File: config.mk
export PLATFORM = ihp-sg13g2
export DESIGN_NAME = jtag_tap_ctrl_flat
export DESIGN_NICKNAME = d
export VERILOG_FILES = /design/src/rtl/jtag_pkg.sv /design/src/rtl/jtag_tap_ctrl_if.sv /design/src/rtl/jtag_tap_fsm.sv /design/src/rtl/jtag_tap_ctrl.sv /design/src/flat_wrapper.sv
export SDC_FILE = /design/constraint.sdc
export NUM_CORES = 1
export LEC_CHECK = 0
export BUFFER_PORTS_ARGS = -buffer_cell sg13g2_buf_2
export CORE_AREA = 17 17 80 83
export DETAILED_ROUTE_END_ITERATION = 16
export DIE_AREA = 0 0 97 100
export PLACE_DENSITY_LB_ADDON = 0.2
export SYNTH_ARGS = -nofsm -noshare
export SYNTH_HDL_FRONTEND = slang
export SYNTH_HIERARCHICAL = 1
export SYNTH_SLANG_ARGS = --single-unit
File: constraint.sdc
create_clock -name TCK -period 1.7 [get_ports TCK]
set_clock_uncertainty 0.2 [all_clocks]
set_input_delay 0.425 -clock TCK [delete_from_list [all_inputs] [get_ports TCK]]
set_output_delay 0.425 -clock TCK [all_outputs]
set_load 0.02 [all_outputs]
File: src/rtl/jtag_pkg.sv
// Shared TAP definitions: 16-state encoding, decoded-state bundle,
// IR capture pattern and the BYPASS opcode test.
package jtag_pkg;

  typedef enum logic [3:0] {
    TAP_TLR    = 4'h0,
    TAP_RTI    = 4'h1,
    TAP_SEL_DR = 4'h2,
    TAP_CAP_DR = 4'h3,
    TAP_SH_DR  = 4'h4,
    TAP_EX1_DR = 4'h5,
    TAP_PAU_DR = 4'h6,
    TAP_EX2_DR = 4'h7,
    TAP_UPD_DR = 4'h8,
    TAP_SEL_IR = 4'h9,
    TAP_CAP_IR = 4'hA,
    TAP_SH_IR  = 4'hB,
    TAP_EX1_IR = 4'hC,
    TAP_PAU_IR = 4'hD,
    TAP_EX2_IR = 4'hE,
    TAP_UPD_IR = 4'hF
  } tap_state_e;

  typedef struct packed {
    logic tlr;
    logic cap_dr;
    logic sh_dr;
    logic upd_dr;
    logic cap_ir;
    logic sh_ir;
    logic upd_ir;
  } tap_decode_t;

  localparam logic [1:0] IR_CAPTURE = 2'b01;

  // True when the low 'width' bits of op are all ones (the BYPASS opcode).
  function automatic logic is_bypass_op(input logic [31:0] op, input int width);
    logic all_ones;
    all_ones = 1'b1;
    for (int i = 0; i < 32; i++) begin
      if (i < width && !op[i]) all_ones = 1'b0;
    end
    return all_ones;
  endfunction

endpackage

File: src/rtl/jtag_tap_ctrl_if.sv
// Pin-level and user data register signals of jtag_tap_ctrl.
// master drives TMS/TDI/user_tdo; slave is the controller.
interface jtag_tap_ctrl_if #(
  parameter int IR_WIDTH = 4
);
  logic                TMS;
  logic                TDI;
  logic                TDO;
  logic                TDO_EN;
  logic [IR_WIDTH-1:0] ir_out;
  logic                user_sel;
  logic                user_tdi;
  logic                user_tdo;
  logic                capture_dr;
  logic                shift_dr;
  logic                update_dr;
  logic                tlr;

  modport master (
    output TMS, TDI, user_tdo,
    input  TDO, TDO_EN, ir_out, user_sel, user_tdi,
           capture_dr, shift_dr, update_dr, tlr
  );

  modport slave (
    input  TMS, TDI, user_tdo,
    output TDO, TDO_EN, ir_out, user_sel, user_tdi,
           capture_dr, shift_dr, update_dr, tlr
  );
endinterface

File: src/rtl/jtag_tap_fsm.sv
// IEEE 1149.1 TAP state machine with synchronous RST override and a
// decoded view of the states the data path acts on.
module jtag_tap_fsm
  import jtag_pkg::*;
(
  input  logic        TCK,
  input  logic        RST,
  input  logic        TMS,
  output tap_decode_t dec
);

  tap_state_e state;
  tap_state_e state_next;

  always_ff @(posedge TCK) begin
    if (RST) state <= TAP_TLR;
    else     state <= state_next;
  end

  always_comb begin
    state_next = TAP_TLR;
    case (state)
      TAP_TLR:    state_next = TMS ? TAP_TLR    : TAP_RTI;
      TAP_RTI:    state_next = TMS ? TAP_SEL_DR : TAP_RTI;
      TAP_SEL_DR: state_next = TMS ? TAP_SEL_IR : TAP_CAP_DR;
      TAP_CAP_DR: state_next = TMS ? TAP_EX1_DR : TAP_SH_DR;
      TAP_SH_DR:  state_next = TMS ? TAP_EX1_DR : TAP_SH_DR;
      TAP_EX1_DR: state_next = TMS ? TAP_UPD_DR : TAP_PAU_DR;
      TAP_PAU_DR: state_next = TMS ? TAP_EX2_DR : TAP_PAU_DR;
      TAP_EX2_DR: state_next = TMS ? TAP_UPD_DR : TAP_SH_DR;
      TAP_UPD_DR: state_next = TMS ? TAP_SEL_DR : TAP_RTI;
      TAP_SEL_IR: state_next = TMS ? TAP_TLR    : TAP_CAP_IR;
      TAP_CAP_IR: state_next = TMS ? TAP_EX1_IR : TAP_SH_IR;
      TAP_SH_IR:  state_next = TMS ? TAP_EX1_IR : TAP_SH_IR;
      TAP_EX1_IR: state_next = TMS ? TAP_UPD_IR : TAP_PAU_IR;
      TAP_PAU_IR: state_next = TMS ? TAP_EX2_IR : TAP_PAU_IR;
      TAP_EX2_IR: state_next = TMS ? TAP_UPD_IR : TAP_SH_IR;
      TAP_UPD_IR: state_next = TMS ? TAP_SEL_DR : TAP_RTI;
      default:    state_next = TAP_TLR;
    endcase
  end

  always_comb begin
    dec        = '0;
    dec.tlr    = (state == TAP_TLR);
    dec.cap_dr = (state == TAP_CAP_DR);
    dec.sh_dr  = (state == TAP_SH_DR);
    dec.upd_dr = (state == TAP_UPD_DR);
    dec.cap_ir = (state == TAP_CAP_IR);
    dec.sh_ir  = (state == TAP_SH_IR);
    dec.upd_ir = (state == TAP_UPD_IR);
  end

endmodule

File: src/rtl/jtag_tap_ctrl.sv
// JTAG TAP controller: IR, BYPASS, optional IDCODE, TDO mux and user DR strobes.
// Define JTAG_IDCODE_EN to build the IDCODE register and make it the reset instruction.
module jtag_tap_ctrl
  import jtag_pkg::*;
#(
  parameter int                  IR_WIDTH     = 4,
  parameter logic [IR_WIDTH-1:0] IDCODE_OP    = IR_WIDTH'(4'b0001),
  parameter logic [31:0]         IDCODE_VALUE = 32'h1000_0001
) (
  input  logic           TCK,
  input  logic           RST,
  jtag_tap_ctrl_if.slave bus
);

`ifdef JTAG_IDCODE_EN
  localparam logic [IR_WIDTH-1:0] RESET_OP = IDCODE_OP;
`else
  localparam logic [IR_WIDTH-1:0] RESET_OP = '1;
`endif

  // Marker block that only elaborates for an illegal parameter set.
  if (IR_WIDTH < 2 || !IDCODE_VALUE[0] || IDCODE_OP == '1) begin : g_illegal_params
  end

  tap_decode_t         dec;
  logic [IR_WIDTH-1:0] ir_sr;
  logic [IR_WIDTH-1:0] ir_out;
  logic [IR_WIDTH-1:0] ir_cap;
  logic                bypass_reg;
  logic                bypass_sel;
  logic                idcode_sel;
  logic                idcode_tdo;
  logic                user_sel;
  logic                tdo;

  jtag_tap_fsm u_fsm (
    .TCK (TCK),
    .RST (RST),
    .TMS (bus.TMS),
    .dec (dec)
  );

  always_comb begin
    ir_cap      = '1;
    ir_cap[1:0] = IR_CAPTURE;
  end

  always_ff @(posedge TCK) begin
    if (RST) begin
      ir_sr  <= '0;
      ir_out <= RESET_OP;
    end else begin
      if (dec.cap_ir)     ir_sr <= ir_cap;
      else if (dec.sh_ir) ir_sr <= {bus.TDI, ir_sr[IR_WIDTH-1:1]};
      if (dec.tlr)         ir_out <= RESET_OP;
      else if (dec.upd_ir) ir_out <= ir_sr;
    end
  end

  assign bypass_sel = is_bypass_op(32'(ir_out), IR_WIDTH);

  always_ff @(posedge TCK) begin
    if (RST)                            bypass_reg <= 1'b0;
    else if (dec.cap_dr && bypass_sel)  bypass_reg <= 1'b0;
    else if (dec.sh_dr && bypass_sel)   bypass_reg <= bus.TDI;
  end

`ifdef JTAG_IDCODE_EN
  logic [31:0] idcode_sr;

  assign idcode_sel = !bypass_sel && (ir_out == IDCODE_OP);
  assign idcode_tdo = idcode_sr[0];

  always_ff @(posedge TCK) begin
    if (RST)                           idcode_sr <= IDCODE_VALUE;
    else if (dec.cap_dr && idcode_sel) idcode_sr <= IDCODE_VALUE;
    else if (dec.sh_dr && idcode_sel)  idcode_sr <= {bus.TDI, idcode_sr[31:1]};
  end
`else
  assign idcode_sel = 1'b0;
  assign idcode_tdo = 1'b0;
`endif

  assign user_sel = !bypass_sel && !idcode_sel;

  // Shift stages present their LSB; every non-shift state drives 0.
  always_comb begin
    tdo = 1'b0;
    if (dec.sh_ir) begin
      tdo = ir_sr[0];
    end else if (dec.sh_dr) begin
      if (bypass_sel)      tdo = bypass_reg;
      else if (idcode_sel) tdo = idcode_tdo;
      else                 tdo = bus.user_tdo;
    end
  end

  assign bus.TDO        = tdo;
  assign bus.TDO_EN     = dec.sh_ir | dec.sh_dr;
  assign bus.ir_out     = ir_out;
  assign bus.user_sel   = user_sel;
  assign bus.user_tdi   = bus.TDI;
  assign bus.capture_dr = dec.cap_dr & user_sel;
  assign bus.shift_dr   = dec.sh_dr & user_sel;
  assign bus.update_dr  = dec.upd_dr & user_sel;
  assign bus.tlr        = dec.tlr;

endmodule

File: src/flat_wrapper.sv
// flat-port wrapper written by rule: the top's interface ports become plain ports
module jtag_tap_ctrl_flat import jtag_pkg::*;
#(
  parameter int                  IR_WIDTH     = 4,
  parameter logic [IR_WIDTH-1:0] IDCODE_OP    = IR_WIDTH'(4'b0001),
  parameter logic [31:0]         IDCODE_VALUE = 32'h1000_0001
)
  (TCK, RST, bus_TMS, bus_TDI, bus_user_tdo, bus_TDO, bus_TDO_EN, bus_ir_out, bus_user_sel, bus_user_tdi, bus_capture_dr, bus_shift_dr, bus_update_dr, bus_tlr);
  jtag_tap_ctrl_if #(.IR_WIDTH(IR_WIDTH)) bus_i ();
  input  logic TCK;
  input  logic RST;
  input wire logic [$bits(bus_i.TMS)-1:0] bus_TMS;
  input wire logic [$bits(bus_i.TDI)-1:0] bus_TDI;
  input wire logic [$bits(bus_i.user_tdo)-1:0] bus_user_tdo;
  output wire logic [$bits(bus_i.TDO)-1:0] bus_TDO;
  output wire logic [$bits(bus_i.TDO_EN)-1:0] bus_TDO_EN;
  output wire logic [$bits(bus_i.ir_out)-1:0] bus_ir_out;
  output wire logic [$bits(bus_i.user_sel)-1:0] bus_user_sel;
  output wire logic [$bits(bus_i.user_tdi)-1:0] bus_user_tdi;
  output wire logic [$bits(bus_i.capture_dr)-1:0] bus_capture_dr;
  output wire logic [$bits(bus_i.shift_dr)-1:0] bus_shift_dr;
  output wire logic [$bits(bus_i.update_dr)-1:0] bus_update_dr;
  output wire logic [$bits(bus_i.tlr)-1:0] bus_tlr;
  assign bus_i.TMS = bus_TMS;
  assign bus_i.TDI = bus_TDI;
  assign bus_i.user_tdo = bus_user_tdo;
  assign bus_TDO = bus_i.TDO;
  assign bus_TDO_EN = bus_i.TDO_EN;
  assign bus_ir_out = bus_i.ir_out;
  assign bus_user_sel = bus_i.user_sel;
  assign bus_user_tdi = bus_i.user_tdi;
  assign bus_capture_dr = bus_i.capture_dr;
  assign bus_shift_dr = bus_i.shift_dr;
  assign bus_update_dr = bus_i.update_dr;
  assign bus_tlr = bus_i.tlr;
  jtag_tap_ctrl #(.IR_WIDTH(IR_WIDTH), .IDCODE_OP(IDCODE_OP), .IDCODE_VALUE(IDCODE_VALUE)) u_core (.TCK(TCK), .RST(RST), .bus(bus_i));
endmodule
==> results of run 1 <==
## final cells by class
class / instances / area share
Clock buffer: 3 / 0.0151
Clock inverter: 1 / 0.00302
Sequential cell: 13 / 0.356
Multi-Input combinational cell: 78 / 0.429
Inverter: 6 / 0.0262
Timing Repair Buffer: 25 / 0.118
Tie cell: 13 / 0.0524
## stage by stage
| step | area, um2 | power [mW] | std cells | hold slack [ns] |
|---|---|---|---|---|
| 2_1_floorplan | 1690 | 0.501 | 118 | 0.0783 |
| 3_3_place_gp | 1750 | 0.510 | 135 | 0.105 |
| 3_5_place_dp | 1750 | 0.513 | 135 | 0.106 |
| 4_1_cts | 1780 | 0.614 | 139 | 0.129 |
| 5_1_grt | 1800 | 0.640 | 139 | 0.155 |
| 6_report | 1800 | 0.612 | 139 | 0.123 |
## critical path, cell delays in order, from the launching register on
cell,delay [ns]
sg13g2_dfrbpq_1,0.30
sg13g2_nand2_1,0.10
sg13g2_nor2_1,0.15
sg13g2_and2_1,0.13
sg13g2_a21o_1,0.07
sg13g2_buf_2,0.10
## layout by cell type (no fill, tap or decap)
| cell type | instances |
|---|---|
| sg13g2_and2_1 | 5 |
| sg13g2_dfrbpq_1 | 11 |
| sg13g2_buf_2 | 20 |
| sg13g2_tiehi | 13 |
| sg13g2_nand2_1 | 10 |
| sg13g2_o21ai_1 | 8 |
| sg13g2_a221oi_1 | 2 |
| sg13g2_or2_1 | 2 |
| sg13g2_dfrbpq_2 | 2 |
| sg13g2_a21o_1 | 1 |
| sg13g2_inv_2 | 1 |
| sg13g2_buf_1 | 8 |
| sg13g2_a21oi_1 | 9 |
| sg13g2_or3_2 | 1 |
| sg13g2_inv_8 | 1 |
| sg13g2_a22oi_1 | 1 |
| sg13g2_nand3_1 | 7 |
| sg13g2_nand2b_1 | 8 |
| sg13g2_nor2b_1 | 3 |
| sg13g2_nor2_1 | 5 |
| sg13g2_nand4_1 | 2 |
| sg13g2_nand2_2 | 1 |
| sg13g2_nor4_2 | 3 |
| sg13g2_nor3_1 | 5 |
| sg13g2_mux2_1 | 2 |
| sg13g2_xnor2_1 | 1 |
| sg13g2_inv_1 | 5 |
| sg13g2_nor4_1 | 2 |
## power breakdown
group	internal [mW]	total [mW]	switching, mW
logic	0.0341	0.0859	0.0517
clock network	0.0375	0.105	0.0674
registers	0.409	0.421	0.0121
total	0.481	0.612	0.131
## metal layers
| metal | track usage | vias up | part of all wire |
|---|---|---|---|
| Metal5 | 0 | - | 0 |
| Metal4 | 0 | 0 | 0.043 |
| Metal3 | 0.0722 | 26 | 0.48 |
| Metal2 | 0.118 | 375 | 0.48 |
| Metal1 | - | 428 | - |
## worst min path at each step
stage | slack, ns | to | start | cells after the start
floorplan | 0.08 | u_core/bypass_reg | u_core/bypass_reg | 2
global placement | 0.11 | u_core/bypass_reg | u_core/bypass_reg | 2
detailed placement | 0.11 | u_core/bypass_reg | u_core/bypass_reg | 2
CTS | 0.13 | u_core/bypass_reg | u_core/bypass_reg | 2
global route | 0.16 | u_core/bypass_reg | u_core/bypass_reg | 2
finish | 0.12 | u_core/bypass_reg | u_core/bypass_reg | 2
## kinds of logic after synthesis
logic type / Yosys count / share of synthesized area
DFF: 13 / 0.395
other: 2 / 0.00901
muxes: 2 / 0.0225
buffers and inverters: 14 / 0.123
and+or+nand+nor: 54 / 0.313
AOI/OAI and AO/OA: 21 / 0.128
xor gates and xnor gates: 1 / 0.00901
==> impl_metrics.yaml, run 1 <==
floorplan:
  total_core_area_mm2: 0.00377
  fp.dieW_um: 97
  taps: 0
  die_area_mm2: 0.00970
  dieHeight_um: 100
  boundaryPins: 17
  rows: 16
  floorplan.initialDensity: 0.427
drt:
  detail_route.vias_per_cell: 5.96
  detailroute.wirelength.metal3_um: 1370
  detailroute.via_count: 829
  drt_iter0_drc: 49
  metal2Wirelength_um: 1370
  drt-total-wl_um: 2870
  routedWlPerCell_um: 20.6
  drt_first_pass_iters: 4
  postRouteAntennaNets: 0
  drc: 0
  metal4_length_um: 122
setup_path:
  critical_path_class: "reg -> out"
  timing.critical_path.arrival_ns: 1.02
  cp.required_ns: 1.07
  timing.critical_path.to_type: "primary output"
  worst-r2r-setup-slack_ns: 0.38
  worstSetupStartpoint: "u_core/u_fsm/state[1]"
  worst_setup_path_endpoint: "bus_TDO"
  length_in_cells_of_the_worst_reg_to_reg_path: 5
  r2r_end: "u_core/bus.ir_out[2]"
  critPathMaxFanout: 7
  worst_r2r_startpoint: "u_core/u_fsm/state[0]"
  worst_setup_path_start_kind: "register"
synth:
  yosys_register_bits: 13
  post_synth_main_area_contributors: "sg13g2_dfrbpq_1 (40%), sg13g2_a21oi_1 (5.1%), sg13g2_nand2_1 (4.5%)"
  yosys.area.top_type: "sg13g2_dfrbpq_1"
  synthDominantCellAreaShare: 0.395
  post-synth-top-count-cell: "sg13g2_dfrbpq_1"
  yosys_warnings: 5
  synth_cell_type_count: 29
  yosysSeqAreaShare: 0.395
  synth.cells.most_frequent: "sg13g2_dfrbpq_1 (13), sg13g2_nand2_1 (10), sg13g2_a21oi_1 (9)"
  synth_area_per_cell_um2: 15.1
  synthFlopType: "sg13g2_dfrbpq_1"
  syn-cell-area_mm2: 0.00161
  postSynthCellCount: 107
global_route:
  antenna_violations_before_repair: 0
  grt_pass1_wl_um: 4710
  grt_start_max_net_pins: 9
  grt_pass1_vias: 774
  gr-usage-all-layers: 0.0458
  global_route.overflow_total: 0
clocking:
  clkSlewWorstSetupHoldPaths_ns: 0.09
  cts_root_buf: "sg13g2_buf_2"
  insertion_delay_ns: 0.18
  cts_tree: "done"
  ctsHoldBuffers: 0
  cts.sinks: 13
  ctsLongestPathBuffers: 2
  level_count_of_the_clock_h_tree: 1
  post_cts.repair.setup_buffers: 0
  post_cts_sizing: 0
  numCtsBuffers: 3
pwr:
  irDropWorstVdd_uv: 1280
  p_leak_nw: 128
  p_per_area_mw_per_mm2: 340
timing:
  finalHoldViolations: 0
  tns_ns: 0
  tightest_slew_ns: 0.255
  period_minus_ws_final_ns: 1.65
  fin_crit_sh: 0.970
  timing.slew.headroom: 0.898
  drv_fanout: 0
  timing.final.setup_violations: 0
  final-max-slew-violation-count: 0
  unrepaired_setup_endpoints_after_global_routing: "yes"
  timing.fmax_mhz: 606
  layout_setup_ws_ns: 0.0511
placement:
  dpl_worst_slack_ns: 0.253
  placed_wire_length_estimate_after_detailed_placement_um: 2230
  gpl.final_weighted_congestion: 0.520
  io_buffer_count: 16
flow_run:
  timing.max_cap.violations: 0
finish:
  num-nets-final: 145
  layout.filler_cells: 242
  multiInputGateArea_um2: 773
  top_regs: "u_core/bus.ir_out (4), u_core/ir_sr (4), u_core/u_fsm/state (4)"
  flow.area_growth_from_synthesis_pct: 11.7
  insertedDiodeCount: 0
  final_standard_cell_utilization_of_the_core: 0.477
  area_taken_by_flip_flops_and_latches_um2: 640
  drive_gt1_frac: 0.209
run_status:
  run_status: "finished, final reports clean"
hold_path:
  timing.hold.worst.class: "reg -> reg"
No activity file was read; power rests on OpenSTA's default activity.
==> run 2, diff against run 1 <==
- ABC_CLOCK_PERIOD_IN_PS: default -> 1700
- CELL_PAD_IN_SITES_DETAIL_PLACEMENT: default -> 0
- CELL_PAD_IN_SITES_GLOBAL_PLACEMENT: default -> 1
==> impl_metrics.yaml, run 2 (synthesis gave the netlist of run 1 again) <==
run_status:
  run_status: "finished, final reports clean"
finish:
  postLayoutCellArea_mm2: 0.00181
  most-common-layout-cells: "sg13g2_buf_2 (20), sg13g2_tiehi (13), sg13g2_nand2_1 (10)"
  fin_cells: 138
  insertedDiodeCount: 0
  top_regs: "u_core/bus.ir_out (4), u_core/ir_sr (4), u_core/u_fsm/state (4)"
  final_standard_cell_utilization_of_the_core: 0.481
  flow.area_growth_from_synthesis_pct: 12.6
  layout.filler_cells: 250
  mostFrequentLayoutCell: "sg13g2_buf_2"
  num-nets-final: 144
  drive_gt1_frac: 0.268
floorplan:
  fp.dieW_um: 97
  die_area_mm2: 0.00970
  total_core_area_mm2: 0.00377
  boundaryPins: 17
  rows: 16
  dieHeight_um: 100
  taps: 0
  floorplan.initialDensity: 0.427
pwr:
  p_leak_nw: 125
  power.total_mw: 0.611
  p_per_area_mw_per_mm2: 337
  irDropWorstVdd_uv: 2570
setup_path:
  ordered_list_of_cells_on_the_worst_path: "nand4_1 -> mux2_1 -> a21o_1 -> buf_2"
  critPathMaxStageDelay_ns: 0.21
  timing.critical_path.to_type: "primary output"
  worst_path_dominant_cell_family: "flip-flops"
  cp.required_ns: 1.07
  critPathMaxFanout: 3
  critical_path_class: "reg -> out"
  worst_path_max_delay_cell: "sg13g2_dfrbpq_2"
  worst_setup_path_start_kind: "register"
  crit_path_buffers_inverters: 1
  timing.critical_path.arrival_ns: 0.98
hold_path:
  timing.hold.worst.class: "reg -> reg"
clocking:
  clkSlewWorstSetupHoldPaths_ns: 0.08
  post_cts.repair.setup_buffers: 0
  cts_tree: "done"
  level_count_of_the_clock_h_tree: 1
  numCtsBuffers: 3
  post_cts_sizing: 0
  cts.sinks: 13
  cts_root_buf: "sg13g2_buf_2"
  insertion_delay_ns: 0.18
  ctsHoldBuffers: 0
  ctsLongestPathBuffers: 2
placement:
  dpl-instance-area_mm2: 0.00174
  dpl_worst_slack_ns: 0.260
  dp_cells: 134
  placed_wire_length_estimate_after_detailed_placement_um: 2110
  gpl.final_weighted_congestion: 0.535
  io_buffer_count: 16
timing:
  timing.fmax_mhz: 621
  fin_crit_sh: 0.947
  tns_ns: 0
  timing.final.setup_violations: 0
  layout_setup_ws_ns: 0.0906
  period_minus_ws_final_ns: 1.61
  timing.slew.headroom: 0.883
  tightest_slew_ns: 0.293
  finalHoldViolations: 0
  drv_fanout: 0
  final-max-slew-violation-count: 0
  unrepaired_setup_endpoints_after_global_routing: "yes"
  fin_worst_hold_slack_ns: 0.124
drt:
  detailroute.via_count: 765
  drt-total-wl_um: 2710
  drt_iter0_drc: 65
  detail_route.vias_per_cell: 5.54
  drt_first_pass_iters: 4
  drc: 0
  postRouteAntennaNets: 0
  routedWlPerCell_um: 19.6
flow_run:
  timing.max_cap.violations: 0
global_route:
  grt_pass1_vias: 803
  antenna_violations_before_repair: 0
  grt_pass1_wl_um: 4510
  gr-usage-all-layers: 0.0429
  grt_start_max_net_pins: 9
  global_route.overflow_total: 0
==> run 2: final cells by class <==
| cell class | count | area (um2) | share of cell area |
|---|---|---|---|
| timing repair buffer | 24 | 205 | 0.113 |
| clock buffer | 3 | 27.2 | 0.0150 |
| sequential | 13 | 651 | 0.359 |
| multi-input combinational | 78 | 784 | 0.432 |
| inverter | 6 | 47.2 | 0.0260 |
| tie | 13 | 94.3 | 0.0520 |
| clock inverter | 1 | 5.44 | 0.00300 |
==> run 2: path summary, 6_finish.rpt <==
kind | slack (ns) | from | cells past startpoint | end
worst max-delay path | 0.09 | u_core/bus.ir_out[0] | 4 | bus_TDO
worst max register to register | 0.49 | u_core/u_fsm/state[3] | 6 | u_core/ir_sr[0]
worst min register to register | 0.12 | u_core/bypass_reg | 2 | u_core/bypass_reg
worst min-delay path | 0.12 | u_core/bypass_reg | 2 | u_core/bypass_reg
==> run 2: metal layers <==
| metal | global-route usage | share of wire | wire length, um | vias to the layer above |
|---|---|---|---|---|
| Metal1 | - | - | - | 423 |
| Metal2 | 0.102 | 0.47 | 1280 | 332 |
| Metal3 | 0.0737 | 0.51 | 1390 | 10 |
| Metal4 | 0 | 0.014 | 38 | 0 |
| Metal5 | 0 | 0 | 0 | - |
==> run 2: where the power goes <==
| part | internal (mW) | switching [mW] | total, mW |
|---|---|---|---|
| combinational | 0.0334 | 0.0513 | 0.0847 |
| clock | 0.0374 | 0.0663 | 0.104 |
| sequential | 0.412 | 0.0113 | 0.423 |
==> run 2: worst reg2reg max path, stage by stage, from the launching register on <==
cell and delay [ns]:
sg13g2_dfrbpq_2 0.27, sg13g2_nand2_1 0.13, sg13g2_nor2_2 0.10, sg13g2_buf_1 0.18, sg13g2_nand2b_1 0.09, sg13g2_o21ai_1 0.05, sg13g2_a21oi_1 0.08
